[src/rtl/shared_reg_pkg.sv]
// shared_reg_pkg: FSM state and opcode encodings shared by the shared-register
// arbiter and its testbench.
// Contents: state_e (IDLE/GRANT/EXEC), OP_LOAD / OP_ACCUM opcode values.
package shared_reg_pkg;

  typedef enum logic [1:0] {
    IDLE  = 2'd0,
    GRANT = 2'd1,
    EXEC  = 2'd2
  } state_e;

  localparam logic OP_LOAD  = 1'b0;
  localparam logic OP_ACCUM = 1'b1;

endpackage

[src/rtl/rr_arbiter.sv]
// rr_arbiter: combinational round-robin winner select; search starts at ptr.
// Ports: req (request vector), ptr (first index to consider),
//        win_oh (one-hot winner), win_vld (any request present).
module rr_arbiter #(
  parameter int NUM_REQ = 4,
  localparam int PW = $clog2(NUM_REQ)
) (
  input  logic [NUM_REQ-1:0] req,
  input  logic [PW-1:0]      ptr,
  output logic [NUM_REQ-1:0] win_oh,
  output logic               win_vld
);

  logic [PW:0]   sum;
  logic [PW-1:0] idx;

  // Walk NUM_REQ positions starting at ptr, wrapping modulo NUM_REQ;
  // the first asserted request wins.
  always_comb begin
    win_oh  = '0;
    win_vld = 1'b0;
    sum     = '0;
    idx     = '0;
    for (int off = 0; off < NUM_REQ; off++) begin
      sum = {1'b0, ptr} + (PW+1)'(off);
      if (sum >= (PW+1)'(NUM_REQ)) begin
        sum = sum - (PW+1)'(NUM_REQ);
      end
      idx = sum[PW-1:0];
      if (!win_vld && req[idx]) begin
        win_oh[idx] = 1'b1;
        win_vld     = 1'b1;
      end
    end
  end

endmodule

[src/rtl/shared_reg_arbiter.sv]
// shared_reg_arbiter: sole writer of a shared WIDTH-bit register; requesters
// are served round-robin through IDLE -> GRANT -> EXEC -> IDLE (1 cycle each).
// Ports: clk, rst (sync, active-high), req/op/wdata per requester, ovf_clr;
//        gnt (one-hot, GRANT only), ack (EXEC only), reg_q, ovf (sticky), busy.
// Build option: define SHARED_REG_SAT_EN to make ACCUM saturate to all-ones
// instead of wrapping; ovf behaves the same either way.
module shared_reg_arbiter
  import shared_reg_pkg::*;
#(
  parameter int NUM_REQ = 4,
  parameter int WIDTH   = 4
) (
  input  logic                     clk,
  input  logic                     rst,
  input  logic [NUM_REQ-1:0]       req,
  input  logic [NUM_REQ-1:0]       op,
  input  logic [NUM_REQ*WIDTH-1:0] wdata,
  input  logic                     ovf_clr,
  output logic [NUM_REQ-1:0]       gnt,
  output logic [NUM_REQ-1:0]       ack,
  output logic [WIDTH-1:0]         reg_q,
  output logic                     ovf,
  output logic                     busy
);

  localparam int PW = $clog2(NUM_REQ);

  state_e               state_q;
  logic [PW-1:0]        ptr_q;
  logic [WIDTH-1:0]     data_q;
  logic                 ovf_q;
  logic [NUM_REQ-1:0]   gnt_q;
  logic [NUM_REQ-1:0]   ack_q;
  logic                 op_q;
  logic [WIDTH-1:0]     opnd_q;

  logic [NUM_REQ-1:0]   win_oh;
  logic                 win_vld;
  logic                 sel_op;
  logic [WIDTH-1:0]     sel_opnd;
  logic [PW-1:0]        ptr_d;
  logic [WIDTH:0]       acc_sum;
  logic [WIDTH-1:0]     acc_res;
  logic [WIDTH-1:0]     wr_dat_d;
  logic                 ovf_set_d;

  rr_arbiter #(.NUM_REQ(NUM_REQ)) u_rr (
    .req     (req),
    .ptr     (ptr_q),
    .win_oh  (win_oh),
    .win_vld (win_vld)
  );

  // Mux the winner's opcode/operand and the next round-robin start point.
  always_comb begin
    sel_op   = OP_LOAD;
    sel_opnd = '0;
    ptr_d    = '0;
    for (int i = 0; i < NUM_REQ; i++) begin
      if (win_oh[i]) begin
        sel_op   = op[i];
        sel_opnd = wdata[i*WIDTH +: WIDTH];
        ptr_d    = (i == NUM_REQ-1) ? '0 : PW'(i+1);
      end
    end
  end

  // Accumulate one bit wider so the carry-out is visible as overflow.
  assign acc_sum = {1'b0, data_q} + {1'b0, opnd_q};

`ifdef SHARED_REG_SAT_EN
  assign acc_res = acc_sum[WIDTH] ? {WIDTH{1'b1}} : acc_sum[WIDTH-1:0];
`else
  assign acc_res = acc_sum[WIDTH-1:0];
`endif

  always_comb begin
    wr_dat_d  = opnd_q;
    ovf_set_d = 1'b0;
    if (op_q == OP_ACCUM) begin
      wr_dat_d  = acc_res;
      ovf_set_d = acc_sum[WIDTH];
    end
  end

  always_ff @(posedge clk) begin
    if (rst) begin
      state_q <= IDLE;
      ptr_q   <= '0;
      data_q  <= '0;
      ovf_q   <= 1'b0;
      gnt_q   <= '0;
      ack_q   <= '0;
      op_q    <= OP_LOAD;
      opnd_q  <= '0;
    end else begin
      case (state_q)
        IDLE: begin
          ack_q <= '0;
          if (win_vld) begin
            // Operand is captured here, so a later req drop cannot cancel it.
            state_q <= GRANT;
            gnt_q   <= win_oh;
            op_q    <= sel_op;
            opnd_q  <= sel_opnd;
            ptr_q   <= ptr_d;
          end
        end
        GRANT: begin
          state_q <= EXEC;
          gnt_q   <= '0;
          ack_q   <= gnt_q;
          data_q  <= wr_dat_d;
        end
        EXEC: begin
          state_q <= IDLE;
          ack_q   <= '0;
        end
        default: begin
          state_q <= IDLE;
          gnt_q   <= '0;
          ack_q   <= '0;
        end
      endcase
      // A set on the write edge takes priority over a concurrent clear.
      if (state_q == GRANT && ovf_set_d) begin
        ovf_q <= 1'b1;
      end else if (ovf_clr) begin
        ovf_q <= 1'b0;
      end
    end
  end

  assign gnt   = gnt_q;
  assign ack   = ack_q;
  assign reg_q = data_q;
  assign ovf   = ovf_q;
  assign busy  = (state_q != IDLE);

endmodule
[config.mk]
export PLATFORM = asap7
export DESIGN_NAME = shared_reg_arbiter
export DESIGN_NICKNAME = d
export VERILOG_FILES = /design/src/rtl/shared_reg_pkg.sv /design/src/rtl/rr_arbiter.sv /design/src/rtl/shared_reg_arbiter.sv
export SDC_FILE = /design/constraint.sdc
export NUM_CORES = 1
export LEC_CHECK = 0
export BUFFER_PORTS_ARGS = -buffer_cell BUFx2_ASAP7_75t_R
export CAP_MARGIN = 5
export CORE_MARGIN = 1
export CORE_UTILIZATION = 52
export CORNER = TC
export CTS_CLUSTER_DIAMETER = 50
export DETAILED_ROUTE_END_ITERATION = 6
export GPL_TIMING_DRIVEN = 0
export PLACE_DENSITY_LB_ADDON = 0.15
export SYNTH_ARGS = -nofsm -noshare
export SYNTH_HDL_FRONTEND = slang
export SYNTH_SLANG_ARGS = --single-unit
[constraint.sdc]
# times in ps, capacitances in fF
create_clock -name clk -period 390 [get_ports clk]
set_clock_uncertainty 20 [all_clocks]
set_input_delay 117 -clock clk [delete_from_list [all_inputs] [get_ports clk]]
set_output_delay 117 -clock clk [all_outputs]
set_load 2 [all_outputs]
# Word-level counts from Yosys, hierarchy flattened
# Index checks and enable logic that the tools add are counted.
[totals] reg_bits=22 latchBits=0 mem_bits_rw=0 romBits=0 inputBits=27 elab_cells=101 mem_count=0
[op_classes] n_addsub=8 n_mul=0 n_div=0 n_lt_le_gt_ge=12 eq_ne=3 shifts=0 n_mux=48 n_bitwise=5 n_reduce_logical=17
[ops] op="4-bit two-way mux" count=10
[ops] op="1-bit two-way mux" count=20
[ops] op="2-bit two-way mux" count=8
[ops] op="2-bit by 3-bit less-than comparator with 1-bit output (second input constant)" count=4
[ops] op="4-bit bitwise OR" count=3
[ops] op="3-bit >= comparator (second input constant)" count=3
[ops] op="1-bit binary-select mux with 2-bit select" count=4
[ops] op="1-bit demux with 2-bit select" count=4
[ops] op="2-bit by 1-bit >= comparator with 1-bit output (second input constant)" count=4
[ops] op="1-bit logical AND" count=8
[ops] op="4-bit one-hot mux with 2 select lines" count=1
[ops] op="2-bit by 1-bit subtractor with 2-bit output (second input constant)" count=4
[ops] op="2-bit by 2-bit adder with 3-bit output (second input constant)" count=2
[ops] op="4-bit by 4-bit adder with 5-bit output" count=1
[ops] op="2-bit one-hot mux with 2 select lines" count=1
[ops] op="2-bit AND reduction" count=2
[ops] op="2-bit nonzero test" count=2
[ops] op="2-bit by 1-bit adder with 3-bit output (second input constant)" count=1
[ops] op="2-bit by 3-bit >= comparator with 1-bit output (second input constant)" count=1
[ops] op="1-bit logical NOT" count=3
[ops] op="2-bit by 1-bit == test with 1-bit output (second input constant)" count=1
[ops] op="2-bit == test (second input constant)" count=1
[ops] op="2-bit logical NOT" count=1
[ops] op="2-bit by 1-bit != test with 1-bit output (second input constant)" count=1
[ops] op="other kinds (2)" count=3

# Longest topological paths before layout
# Gate-level depths: netlist of run 1.
[logic_depth] word_depth=18 mapped_depth=9 ltp_nobuf=9

# Cells and area by module
# A second synthesis of run 1 with hierarchy kept.
[unflattened] hier_cells=181 hier_area_um2=21.578
[by_module_without_submodules] mod="shared_reg_arbiter" n_inst=1 cells_per_inst=161 area_per_inst_um2=19.421 seq_area_each_um2=6.415
[by_module_without_submodules] mod="rr_arbiter" n_inst=1 cells_per_inst=20 area_per_inst_um2=2.158 seq_area_each_um2=0.000

# Worst setup path before layout of run 1
# OpenSTA, ideal clock, no wires.
[synth_path] path_type="in2reg" startpoint="in req[2]" endpoint="reg gnt_q[0] (netlist: gnt[0])" setup_ps=16.8 arrival_ps=278.1 required_ps=353.2 slack_ps=75.1 cell_stages=6 path_buffers=1 path_cell_list="BUFx3 > OR4x2 > AO21x1 > NOR2x1 > AO21x1 > AND2x2"
[synth_via] elab_chain_len=14
[synth_rtl] item="start: declaration" line_no="shared_reg_arbiter.sv:15" rtl="input logic [NUM_REQ-1:0] req,"
[synth_rtl] item="1-bit binary-select mux with 2-bit select" line_no="rr_arbiter.sv:30" rtl="if (!win_vld && req[idx]) begin"
[synth_rtl] item="1-bit two-way mux (implied by the code)" line_no="rr_arbiter.sv:30"
[synth_rtl] item="1-bit two-way mux" line_no="rr_arbiter.sv:30"
[synth_rtl] item="1-bit logical NOT" line_no="rr_arbiter.sv:30"
[synth_rtl] item="1-bit logical AND" line_no="rr_arbiter.sv:30"
[synth_rtl] item="1-bit two-way mux" line_no="rr_arbiter.sv:30"
[synth_rtl] item="1-bit logical NOT" line_no="rr_arbiter.sv:30"
[synth_rtl] item="1-bit logical AND" line_no="rr_arbiter.sv:30"
[synth_rtl] item="1-bit two-way mux" line_no="rr_arbiter.sv:30"
[synth_rtl] item="1-bit logical NOT" line_no="rr_arbiter.sv:30"
[synth_rtl] item="1-bit logical AND" line_no="rr_arbiter.sv:30"
[synth_rtl] item="4-bit two-way mux or 1-bit two-way mux (tied branches)" line_no="rr_arbiter.sv:30"
[synth_rtl] item="4-bit two-way mux or 2-bit by 1-bit != test with 1-bit output (tied branches)"
[synth_rtl] item="4-bit one-hot mux with 2 select lines or 2-bit AND reduction (tied branches)"
[synth_rtl] item="end signal: assignment" line_no="shared_reg_arbiter.sv:103" rtl="gnt_q <= win_oh;"
[synth_rtl] item="end: declaration" line_no="shared_reg_arbiter.sv:32" rtl="logic [NUM_REQ-1:0] gnt_q;"
# Parallel ways exist; a longest one is shown, timed or not. The select of a mux whose other input is x is not followed.
# A chain may end at the register's enable or synchronous reset.

# Final worst setup path of run 1
[layout_path] startpoint="reg state_q[1]" endpoint="out busy"
[layout_via] elab_chain_len=1
[layout_rtl] item="start: declaration" line_no="shared_reg_arbiter.sv:28" rtl="state_e state_q;"
[layout_rtl] item="start signal: assignment" line_no="shared_reg_arbiter.sv:88" rtl="state_q <= IDLE;"
[layout_rtl] item="start signal: assignment" line_no="shared_reg_arbiter.sv:102" rtl="state_q <= GRANT;"
[layout_rtl] item="start signal: assignment" line_no="shared_reg_arbiter.sv:110" rtl="state_q <= EXEC;"
[layout_rtl] item="2-bit nonzero test" line_no="shared_reg_arbiter.sv:138" rtl="assign busy = (state_q != IDLE);"
[layout_rtl] item="end: declaration" line_no="shared_reg_arbiter.sv:23" rtl="output logic busy"
# No other way between the ends.

==> reports/results.tsv, run 1 <==
stage	metric	value	unit
routing	wl_m3	161	µm
placed_design	io_buffers	38	
floorplan	start_util	54.32	%
yosys	synth_seq_cells	22	
run	drv_cap	0	
power	cellLeakagePower	18.81	nW
yosys	synth_compound_area_share	31.57	%
clock_tree	cts_buffers	3	
worst_setup_path	slowest_stage	DFFHQNx1	
yosys	ys.flop_type	DFFHQNx1	
yosys	synth_comb_area_leader	compound AO/OA/AOI/OAI gates	
worst_setup_path	cp-start-kind	flip-flop	
worst_setup_path	arrival	178	ps
yosys	synthCells	145	
worst_setup_path	critPathMaxFanout	9	
floorplan	die_w	7.877	µm
floorplan	die_h	7.877	µm
global_route	grt_start_max_net_pins	14	
finish	fillers	183	
finish	area_growth	23.86	%
global_route	grt_usage	7.404	%
placed_design	place_hpwl	277.5	µm
routing	drcViolationCount	0	
floorplan	die_area	62.05	µm²
yosys	synth_xor_area_share	0	%
power	powerDensity	7785	mW/mm²
finish	multiInputGateArea	9.390	µm²
timing	period_needed	315.4	ps
clock_tree	postCtsHoldBufs	0	
timing	setup_viol	0	
yosys	ys_seq_area_share	35.71	%
routing	routed_wl	336	µm
yosys	synthSimpleGateAreaFrac	17.29	%
timing	fmaxAchievable	3.170	GHz
worst_setup_path	critPathRequiredTime	253	ps
power	vdd_drop_max	5368	µV
routing	wl_m4	42	µm
global_route	grt_pass1_wl	577	µm
clock_tree	h-tree-depth	1	
run_status	status	finished clean	
worst_setup_path	endpoint_kind	primary output	
routing	num_vias	1374	
yosys	synth_fp_nets	175	
timing	tns	0	ps
floorplan	ios	41	
clock_tree	postCtsSetupRepairBufs	0	
finish	nets	218	
finish	seqCellArea	6.415	µm²
finish	antennaDiodeCount	0	
worst_setup_path	cp_cell_sequence	BUFx4f -> NAND2x1 -> BUFx2	
routing	viasPerCell	6.000	
yosys	yosys_warnings	1	
yosys	netlist_area	17.96	µm²
clock_tree	clock-sinks	22	
timing	slew_headroom	82.31	%
yosys	async_reset_ff_share	0	%
timing	slew_violations	0	
yosys	syn_avg_cell_area	0.1239	µm²
yosys	synth.distinct_cells	28	
routing	drt_first_pass_iters	2	
global_route	grt_pass1_vias	1368	
worst_setup_path	critPathBufInv	2	
timing	worst_slack	74.57	ps
timing	hold_viol	0	
worst_setup_path	slowest_delay	58	ps
timing	rsz0062_at_grt	no	
global_route	grt_remaining_overflow	0	
placed_design	dpl_worst_slack	62.91	ps
clock_tree	insertion_delay	49	ps
timing	period_share	80.88	%
floorplan	rows	21	
clock_tree	root_buffer	BUFx2	
clock_tree	cts_resized	0	
routing	final_antenna_net_count	0	
timing	tightest_slew	56.61	ps
routing	wl_per_cell	1.467	µm
floorplan	core	33.07	µm²
finish	layout-drive-gt1-share	48.13	%
worst_setup_path	crit_type	flip-flop to primary output	
worst_setup_path	crit_family	flip-flops	
clock_tree	clk_pin_slew	40	ps
clock_tree	cts_tree	done	
routing	drt-m2-wl	119	µm
routing	first_iter_violations	35	
yosys	synth_adder_area_share	3.409	%
clock_tree	cts_buffer_depth	2	
min_path	min_path_type	flip-flop to flip-flop	
placed_design	globalplace.congestion	0.5041	
-- per-stage QoR --
stage | utilization (%) | hold slack (ps) | cells | area (µm²) | total power, mW
2_1_floorplan | - | 38.12 | 145 | 17.96 | 0.1336
3_3_place_gp | 66.40 | 39.90 | 225 | 21.96 | 0.1447
3_5_place_dp | 66.40 | 40.47 | 225 | 21.96 | 0.1460
4_1_cts | 67.28 | 39.42 | 229 | 22.25 | 0.1738
5_1_grt | 67.28 | 41.92 | 229 | 22.25 | 0.1792
6_report | 67.28 | 39.02 | 229 | 22.25 | 0.1732
-- cells in the final DEF, fill, tap and decap left out, drive strengths merged --
cell type  instances
INV               28
NAND3              1
AND2               8
AO21              19
AO22               1
OR3                3
AO222              5
FA                 3
NAND2              2
BUF               50
NOR2              14
OR2                1
DFFHQN            22
OA21              13
OR4                1
OAI22              1
AO32               2
OAI21              3
OA211              6
AOI21              2
AND3               2
-- synthesized netlist by cell type, types with 2 or more instances --
cell type,instances,area (µm²)
INVx1,26,1.137
NOR2x1,13,1.137
AND2x2,8,0.6998
AO222x2,5,0.8748
OR3x1,3,0.2624
BUFx2,2,0.1458
AO21x1,19,1.662
BUFx6f,3,0.4374
DFFHQNx1,22,6.415
OA21x2,13,1.327
AOI21x1,2,0.2333
OA211x2,6,0.6998
OAI21x1,3,0.3499
BUFx3,3,0.2624
FAx1,3,0.6124
NAND2x1,2,0.1750
-- layer usage --
layer,vias up,global-route usage [%],share of wire (%)
M7,-,0,0
M6,0,0,0
M5,0,3.098,3.6
M4,15,3.819,13
M3,72,14.73,48
M2,725,14.81,35
M1,562,-,-
-- registers in the layout, indices dropped and copies added, names as in the netlist --
register  flops
ovf           1
gnt           4
op_q          1
state_q       2
ack           4
reg_q         4
ptr_q         2
opnd_q        4
-- final cells by class --
class	count	share of cell area, %
buffer	9	4.325
multi-input combinational	87	42.20
clock inverter	1	0.3277
timing repair buffer	38	12.45
tap	42	5.505
sequential	22	28.83
inverter	27	5.374
clock buffer	3	0.9830
-- cells by family (layout without fill, tap and decap cells) --
logic type,count (synthesis),after routing
buf+inv,36,78
simple gates,32,32
compound gates,52,52
fa+ha+maj,3,3
flops,22,22
-- worst register-to-register path: stages, from the launching register on --
cell and delay (ps):
DFFHQNx1 67, NOR2x1 21, FAx1 23, INVx1 18, FAx1 24, INVx1 18, FAx1 49, NOR2x1 16
AO21x1 19, OA211x2 26
-- where the power goes --
| group | internal [mW] | switching [mW] |
|---|---|---|
| registers | 0.0754 | 0.00380 |
| clock network | 0.00908 | 0.0213 |
| logic | 0.0331 | 0.0305 |
-- path summary, 6_finish.rpt --
| path | slack [ps] | start | cells past startpoint | endpoint |
|---|---|---|---|---|
| max | 75 | state_q[1] | 3 | busy |
| min | 39 | gnt[2] | 1 | ack[2] |
| max reg2reg | 82 | reg_q[0] | 9 | reg_q[3] |
| min reg2reg | 39 | gnt[2] | 1 | ack[2] |
(Power assumes the default switching activity.)
==> inputs of run 2 (changes only) <==
--- a/config.mk
+++ b/config.mk
@@ -5,10 +5,11 @@
 export SDC_FILE = /design/constraint.sdc
 export NUM_CORES = 1
 export LEC_CHECK = 0
+export ABC_AREA = 1
 export BUFFER_PORTS_ARGS = -buffer_cell BUFx2_ASAP7_75t_R
 export CAP_MARGIN = 5
 export CORE_MARGIN = 1
-export CORE_UTILIZATION = 52
+export CORE_UTILIZATION = 51
 export CORNER = TC
 export CTS_CLUSTER_DIAMETER = 50
 export DETAILED_ROUTE_END_ITERATION = 6
==> constraint.sdc (replaced) <==
# times in ps, capacitances in fF
create_clock -name clk -period 260 [get_ports clk]
set_clock_uncertainty 20 [all_clocks]
set_input_delay 78 -clock clk [delete_from_list [all_inputs] [get_ports clk]]
set_output_delay 78 -clock clk [all_outputs]
set_load 2 [all_outputs]
==> run 2 against run 1 <==
Against the previous run: the run now ends with negative setup slack unresolved; sequential share of layout area shrank 10 points; combinational power grew to 12 times the previous value; largest power group is now combinational cells; flip-flop and latch count stayed put; register-to-register slack lost 160 ps; worst hold slack got worse by 10 ps; synthesized cell count grew 54%; critical endpoint is now opnd_q[2]; global-route usage decreased by 0.25 points; die area is 36% higher; via count grew 43%; largest cell class unchanged.
==> reports/results.tsv, run 2 <==
stage	metric	value	unit
run_status	status	finished with violations	
run_status	violations	negative setup slack	
placed_design	place_hpwl	366.3	µm
floorplan	rows	26	
yosys	netlist_area	26.40	µm²
floorplan	core	50.04	µm²
global_route	grt_remaining_overflow	0	
power	p_sw	0.4775	mW
clock_tree	cts_buffer_depth	2	
timing	hold_viol	0	
timing	hold_slack	28.60	ps
worst_setup_path	endpoint_kind	flip-flop	
power	p_int	0.5060	mW
power	power_frac_comb	79.1	%
yosys	synthTopCellsByCount	INVx1 (47), AOI21x1 (36), NOR2x1 (25)	
yosys	ys_top_cells_by_area	DFFHQNx1 (24%), AOI21x1 (16%), NOR2x1 (8.3%), INVx1 (7.8%), OAI21x1 (5.7%)	
routing	wl_per_cell	1.341	µm
routing	routed_wl	460	µm
floorplan	die_w	9.195	µm
global_route	grt_start_max_net_pins	12	
power	pwr-share-seq	16.9	%
clock_tree	cts_tree	done	
worst_setup_path	crit_type	flip-flop to flip-flop	
finish	antennaDiodeCount	0	
yosys	synth_seq_cells	22	
power	pwr-share-clk	4.1	%
global_route	grt_pass1_wl	815	µm
timing	worst_slack	-76.29	ps
power	vdd_drop_max	6270	µV
timing	period_share	129.3	%
routing	num_vias	1967	
worst_setup_path	r2r_start	ptr_q[0]	
run	drv_cap	0	
placed_design	place_inst	315	
placed_design	io_buffers	40	
yosys	synth_top_cell_by_area	DFFHQNx1	
floorplan	die_h	9.195	µm
clock_tree	clock-sinks	22	
timing	period_needed	336.3	ps
clock_tree	cts_buffers	3	
yosys	ys_seq_area_share	24.30	%
finish	area_growth	31.31	%
yosys	synth_top_area_share	24.30	%
yosys	syn_avg_cell_area	0.1184	µm²
worst_setup_path	critPathRequiredTime	274	ps
timing	fmaxAchievable	2.974	GHz
floorplan	start_util	52.77	%
power	cellLeakagePower	30.84	nW
yosys	synth_most_common_cell	INVx1	
routing	drcViolationCount	0	
power	powerDensity	28370	mW/mm²
min_path	hp-start	wdata[8]	
timing	slew_headroom	74.71	%
routing	top_layer_used	M5	
timing	tns	-863.1	ps
routing	first_iter_violations	23	
placed_design	dpl_worst_slack	-95.94	ps
routing	viasPerCell	5.735	
yosys	async_reset_ff_share	0	%
yosys	synth_fp_nets	253	
finish	final_cell_mix	BUFx2 (42), INVx1 (40), AOI21x1 (36)	
timing	slew_violations	0	
timing	tightest_slew	80.93	ps
placed_design	globalplace.congestion	0.5385	
finish	final_common_cell	BUFx2	
finish	finish.instance_area	34.67	µm²
finish	fin_cells	343	
routing	wl_m3	233	µm
finish	final_util	69.29	%
routing	wl_m4	27	µm
routing	drt-m2-wl	176	µm
yosys	ys.flop_type	DFFHQNx1	
floorplan	ios	41	
timing	setup_viol	13	
routing	final_antenna_net_count	0	
power	power.share.switching	48.55	%
worst_setup_path	critPathMaxFanout	5	
yosys	synthCells	223	
global_route	grt_pass1_vias	1951	
power	power	0.9836	mW
placed_design	dpl_cell_area	30.97	µm²
clock_tree	clk_pin_slew	35	ps
worst_setup_path	arrival	350	ps
finish	layout-drive-gt1-share	40.55	%
worst_setup_path	cp-start-kind	flip-flop	
finish	nets	323	
yosys	synth.distinct_cells	31	
routing	drt_first_pass_iters	4	
floorplan	die_area	84.55	µm²
yosys	yosys_warnings	1	
clock_tree	insertion_delay	47	ps
worst_setup_path	critPathLaunch	ptr_q[0]	
timing	rsz0062_at_grt	yes	
global_route	grt_usage	7.152	%
clock_tree	root_buffer	BUFx2	
min_path	min_path_type	input pin to flip-flop	
clock_tree	h-tree-depth	1	
-- run 2: changes by cell type after synthesis, sizes merged, moves of 6 or more --
cell / delta
NOR3: +6
OA21: -11
AO21: -12
NOR2: +14
AOI21: +34
OA211: -6
NAND2: +16
OAI21: +10
INV: +23
-- run 2: final cells by class --
cell class	count	area, µm²
fill	287	15.37
tap	52	1.516
buffer	5	0.7727
clock buffer	3	0.2187
multi-input combinational	146	17.54
sequential	22	6.415
inverter	50	2.435
timing repair buffer	65	5.774
-- run 2: worst paths after layout --
path | to | depth (start not counted) | slack, ps
setup / recovery | opnd_q[2] | 12 | -76
hold / removal | opnd_q[0] | 3 | 29
setup reg to reg | opnd_q[2] | 12 | -76
hold reg to reg | ack[2] | 2 | 43
-- run 2: metal layers --
metal	vias to the layer above	global-route usage, %
M7	-	0
M6	0	0
M5	0	2.534
M4	24	1.950
M3	72	15.01
M2	1041	15.10
M1	830	-
-- run 2: worst max-delay path: stages, from the launching register on --
cell and delay [ps]:
DFFHQNx1 60, BUFx6f 27, XNOR2x2 37, OAI21x1 18, NAND2x2 20, BUFx3 22, NAND2x2 13, OAI21x1 20
NOR2x2 17, BUFx6f 21, AOI21x1 14, NOR3x1 16, AOI21x1 14
-- run 2: kinds of logic after synthesis --
family          count (synthesis)  synth area share [%]
fa+ha+maj                       3                 2.319
flops                          22                 24.30
xor+xnor                        2                 1.215
compound gates                 62                 26.95
buf+inv                        55                 11.60
simple gates                   79                 33.63
-- run 2: what timing repair did --
action / 4_1_cts / 5_1_grt
setup buffers: 21 / 4
endpoints found under the hold margin: 0 / 0
hold buffers: 0 / 0
endpoints found under the setup margin: 15 / 17
pin swaps: 32 / 8
resized for setup: 21 / 4
-- run 2: power groups by stage --
stage | Combinational (mW) | Sequential (mW) | Clock, mW
3_3_place_gp | 0.595 | 0.173 | 0
6_report | 0.778 | 0.166 | 0.0400
3_5_place_dp | 0.598 | 0.173 | 0
5_1_grt | 0.812 | 0.168 | 0.0432
4_1_cts | 0.755 | 0.166 | 0.0405
2_1_floorplan | 0.536 | 0.170 | 0
==> inputs of run 3 (changes only) <==
--- a/config.mk
+++ b/config.mk
@@ -15,6 +15,7 @@
 export DETAILED_ROUTE_END_ITERATION = 6
 export GPL_TIMING_DRIVEN = 0
 export PLACE_DENSITY_LB_ADDON = 0.15
+export SETUP_SLACK_MARGIN = 10.0
 export SYNTH_ARGS = -nofsm -noshare
 export SYNTH_HDL_FRONTEND = slang
 export SYNTH_SLANG_ARGS = --single-unit
==> run 3 against run 2 <==
Against the previous run: critical path depth is 1 higher; the run still ends with negative setup slack unresolved; combinational power increased by 5.4%; count of clock-buffer cells in the layout unchanged; non-clock buffer count rose by 12; first-iteration DRC count is 39% lower; setup slack better by 5.3 ps; clock power is 1% higher; final cell count is 3.5% higher; largest power group unchanged.
==> reports/results.tsv, run 3 (synthesized netlist as in run 2, its figures left out) <==
stage	metric	value	unit
run_status	status	finished with violations	
run_status	violations	negative setup slack	
timing	hold_slack	27.86	ps
routing	final_antenna_net_count	0	
global_route	busiest_layer	M3	
worst_setup_path	cp-start-kind	flip-flop	
floorplan	core	50.04	µm²
timing	worst_slack	-70.94	ps
power	vdd_drop_max	6633	µV
clock_tree	clk_pin_slew	36	ps
power	cellLeakagePower	33.30	nW
timing	fmaxAchievable	3.022	GHz
worst_setup_path	arrival	347	ps
timing	rsz0062_at_grt	yes	
routing	drt_first_pass_iters	3	
global_route	grt_remaining_overflow	0	
power	power	1.026	mW
worst_setup_path	crit_family	simple AND/OR/NAND/NOR gates	
routing	viasPerCell	5.656	
global_route	grt_use_m3	15.34	%
worst_setup_path	critPathBufInv	4	
routing	drcViolationCount	0	
clock_tree	clock-sinks	22	
timing	period_needed	330.9	ps
placed_design	globalplace.congestion	0.5321	
global_route	grt_pass1_wl	835	µm
finish	nets	335	
worst_setup_path	cp_cell_sequence	BUFx6f -> BUFx12f -> NAND2x2 -> INVx3 -> OAI21x1 -> NAND2x2 -> NOR3x2 -> BUFx6f -> NAND3x2 -> NAND2x2 -> AND2x4 -> NOR2x1 -> AOI21x1	
global_route	grt_usage	7.368	%
global_route	grt_use_m4	1.997	%
worst_setup_path	slowest_delay	59	ps
finish	area_growth	36.39	%
timing	setup_viol	13	
worst_setup_path	critPathMostFrequentCell	NAND2x2	
clock_tree	cts_tree	done	
clock_tree	h-tree-depth	1	
worst_setup_path	critPathRequiredTime	276	ps
floorplan	die_h	9.195	µm
routing	num_vias	2008	
finish	fin_cells	355	
timing	tightest_slew	63.89	ps
floorplan	die_w	9.195	µm
run	drv_cap	0	
timing	slew_violations	0	
power	powerDensity	28500	mW/mm²
timing	period_share	127.3	%
routing	wl_per_cell	1.344	µm
placed_design	place_inst	315	
finish	layout-drive-gt1-share	44.22	%
finish	final_cell_mix	INVx1 (38), BUFx2 (38), AOI21x1 (36)	
clock_tree	postCtsHoldBufs	0	
clock_tree	cts_buffers	3	
routing	first_iter_violations	14	
placed_design	io_buffers	40	
placed_design	place_hpwl	369.5	µm
routing	routed_wl	477	µm
floorplan	die_area	84.55	µm²
global_route	grt_start_max_net_pins	12	
floorplan	rows	26	
global_route	use_m2	15.29	%
worst_setup_path	slowest_stage	DFFHQNx1	
worst_setup_path	crit_type	flip-flop to flip-flop	
clock_tree	cts_buffer_depth	2	
worst_setup_path	endpoint_kind	flip-flop	
floorplan	start_util	52.77	%
clock_tree	root_buffer	BUFx2	
global_route	grt_pass1_vias	2024	
finish	antennaDiodeCount	0	
timing	hold_viol	0	
clock_tree	insertion_delay	47	ps
floorplan	ios	41	
min_path	min_path_type	input pin to flip-flop	
worst_setup_path	critPathMaxFanout	7	
timing	slew_headroom	80.03	%
timing	tns	-829.0	ps
run 3: cell type report:
class	count	area, µm²
Clock buffer	3	0.2187
Multi-Input combinational cell	146	17.80
Inverter	50	2.464
Tap cell	52	1.516
Sequential cell	22	6.415
Fill cell	278	14.03
Buffer	5	0.7727
Timing Repair Buffer	77	6.823
run 3: path summary, 6_finish.rpt:
check            start        end  slack, ps  depth (start not counted)
min          wdata[10]  opnd_q[2]         28                          3
min reg2reg     gnt[3]     ack[3]         43                          2
max reg2reg   ptr_q[0]   ptr_q[1]        -71                         13
max           ptr_q[0]   ptr_q[1]        -71                         13
run 3: report_power, final:
part	switching, mW	internal (mW)
clock	0.0284	0.0121
sequential	0.0168	0.149
combinational	0.449	0.371
run 3: timing repair:
action                     CTS  global route
setup buffers               27            10
setup endpoints to repair   20            26
pin swaps                   16             9
resized for setup           21             9
run 3: tightest hold or removal path, cell delays in order:
cell     delay, ps
BUFx2           16
AOI21x1         11
AOI21x1          9
run 3: through the flow:
| step | setup slack, ps | utilization, % | cell area (µm²) |
|---|---|---|---|
| 3_5_place_dp | -97.39 | 61.89 | 30.97 |
| 6_report | -70.94 | 71.97 | 36.01 |
| 3_3_place_gp | -96.21 | 61.89 | 30.97 |
| 5_1_grt | -82.87 | 71.97 | 36.01 |
| 2_1_floorplan | -61.78 | - | 26.54 |
| 4_1_cts | -76.74 | 69.46 | 34.76 |
run 3: per-layer routing:
metal / up-vias / wire [µm] / part of all wire (%)
M1: 853 / - / -
M2: 1041 / 176 / 37
M3: 87 / 241 / 51
M4: 23 / 34 / 7.1
M5: 2 / 25 / 5.2
M6: 2 / 0 / 0
M7: - / 0 / 0
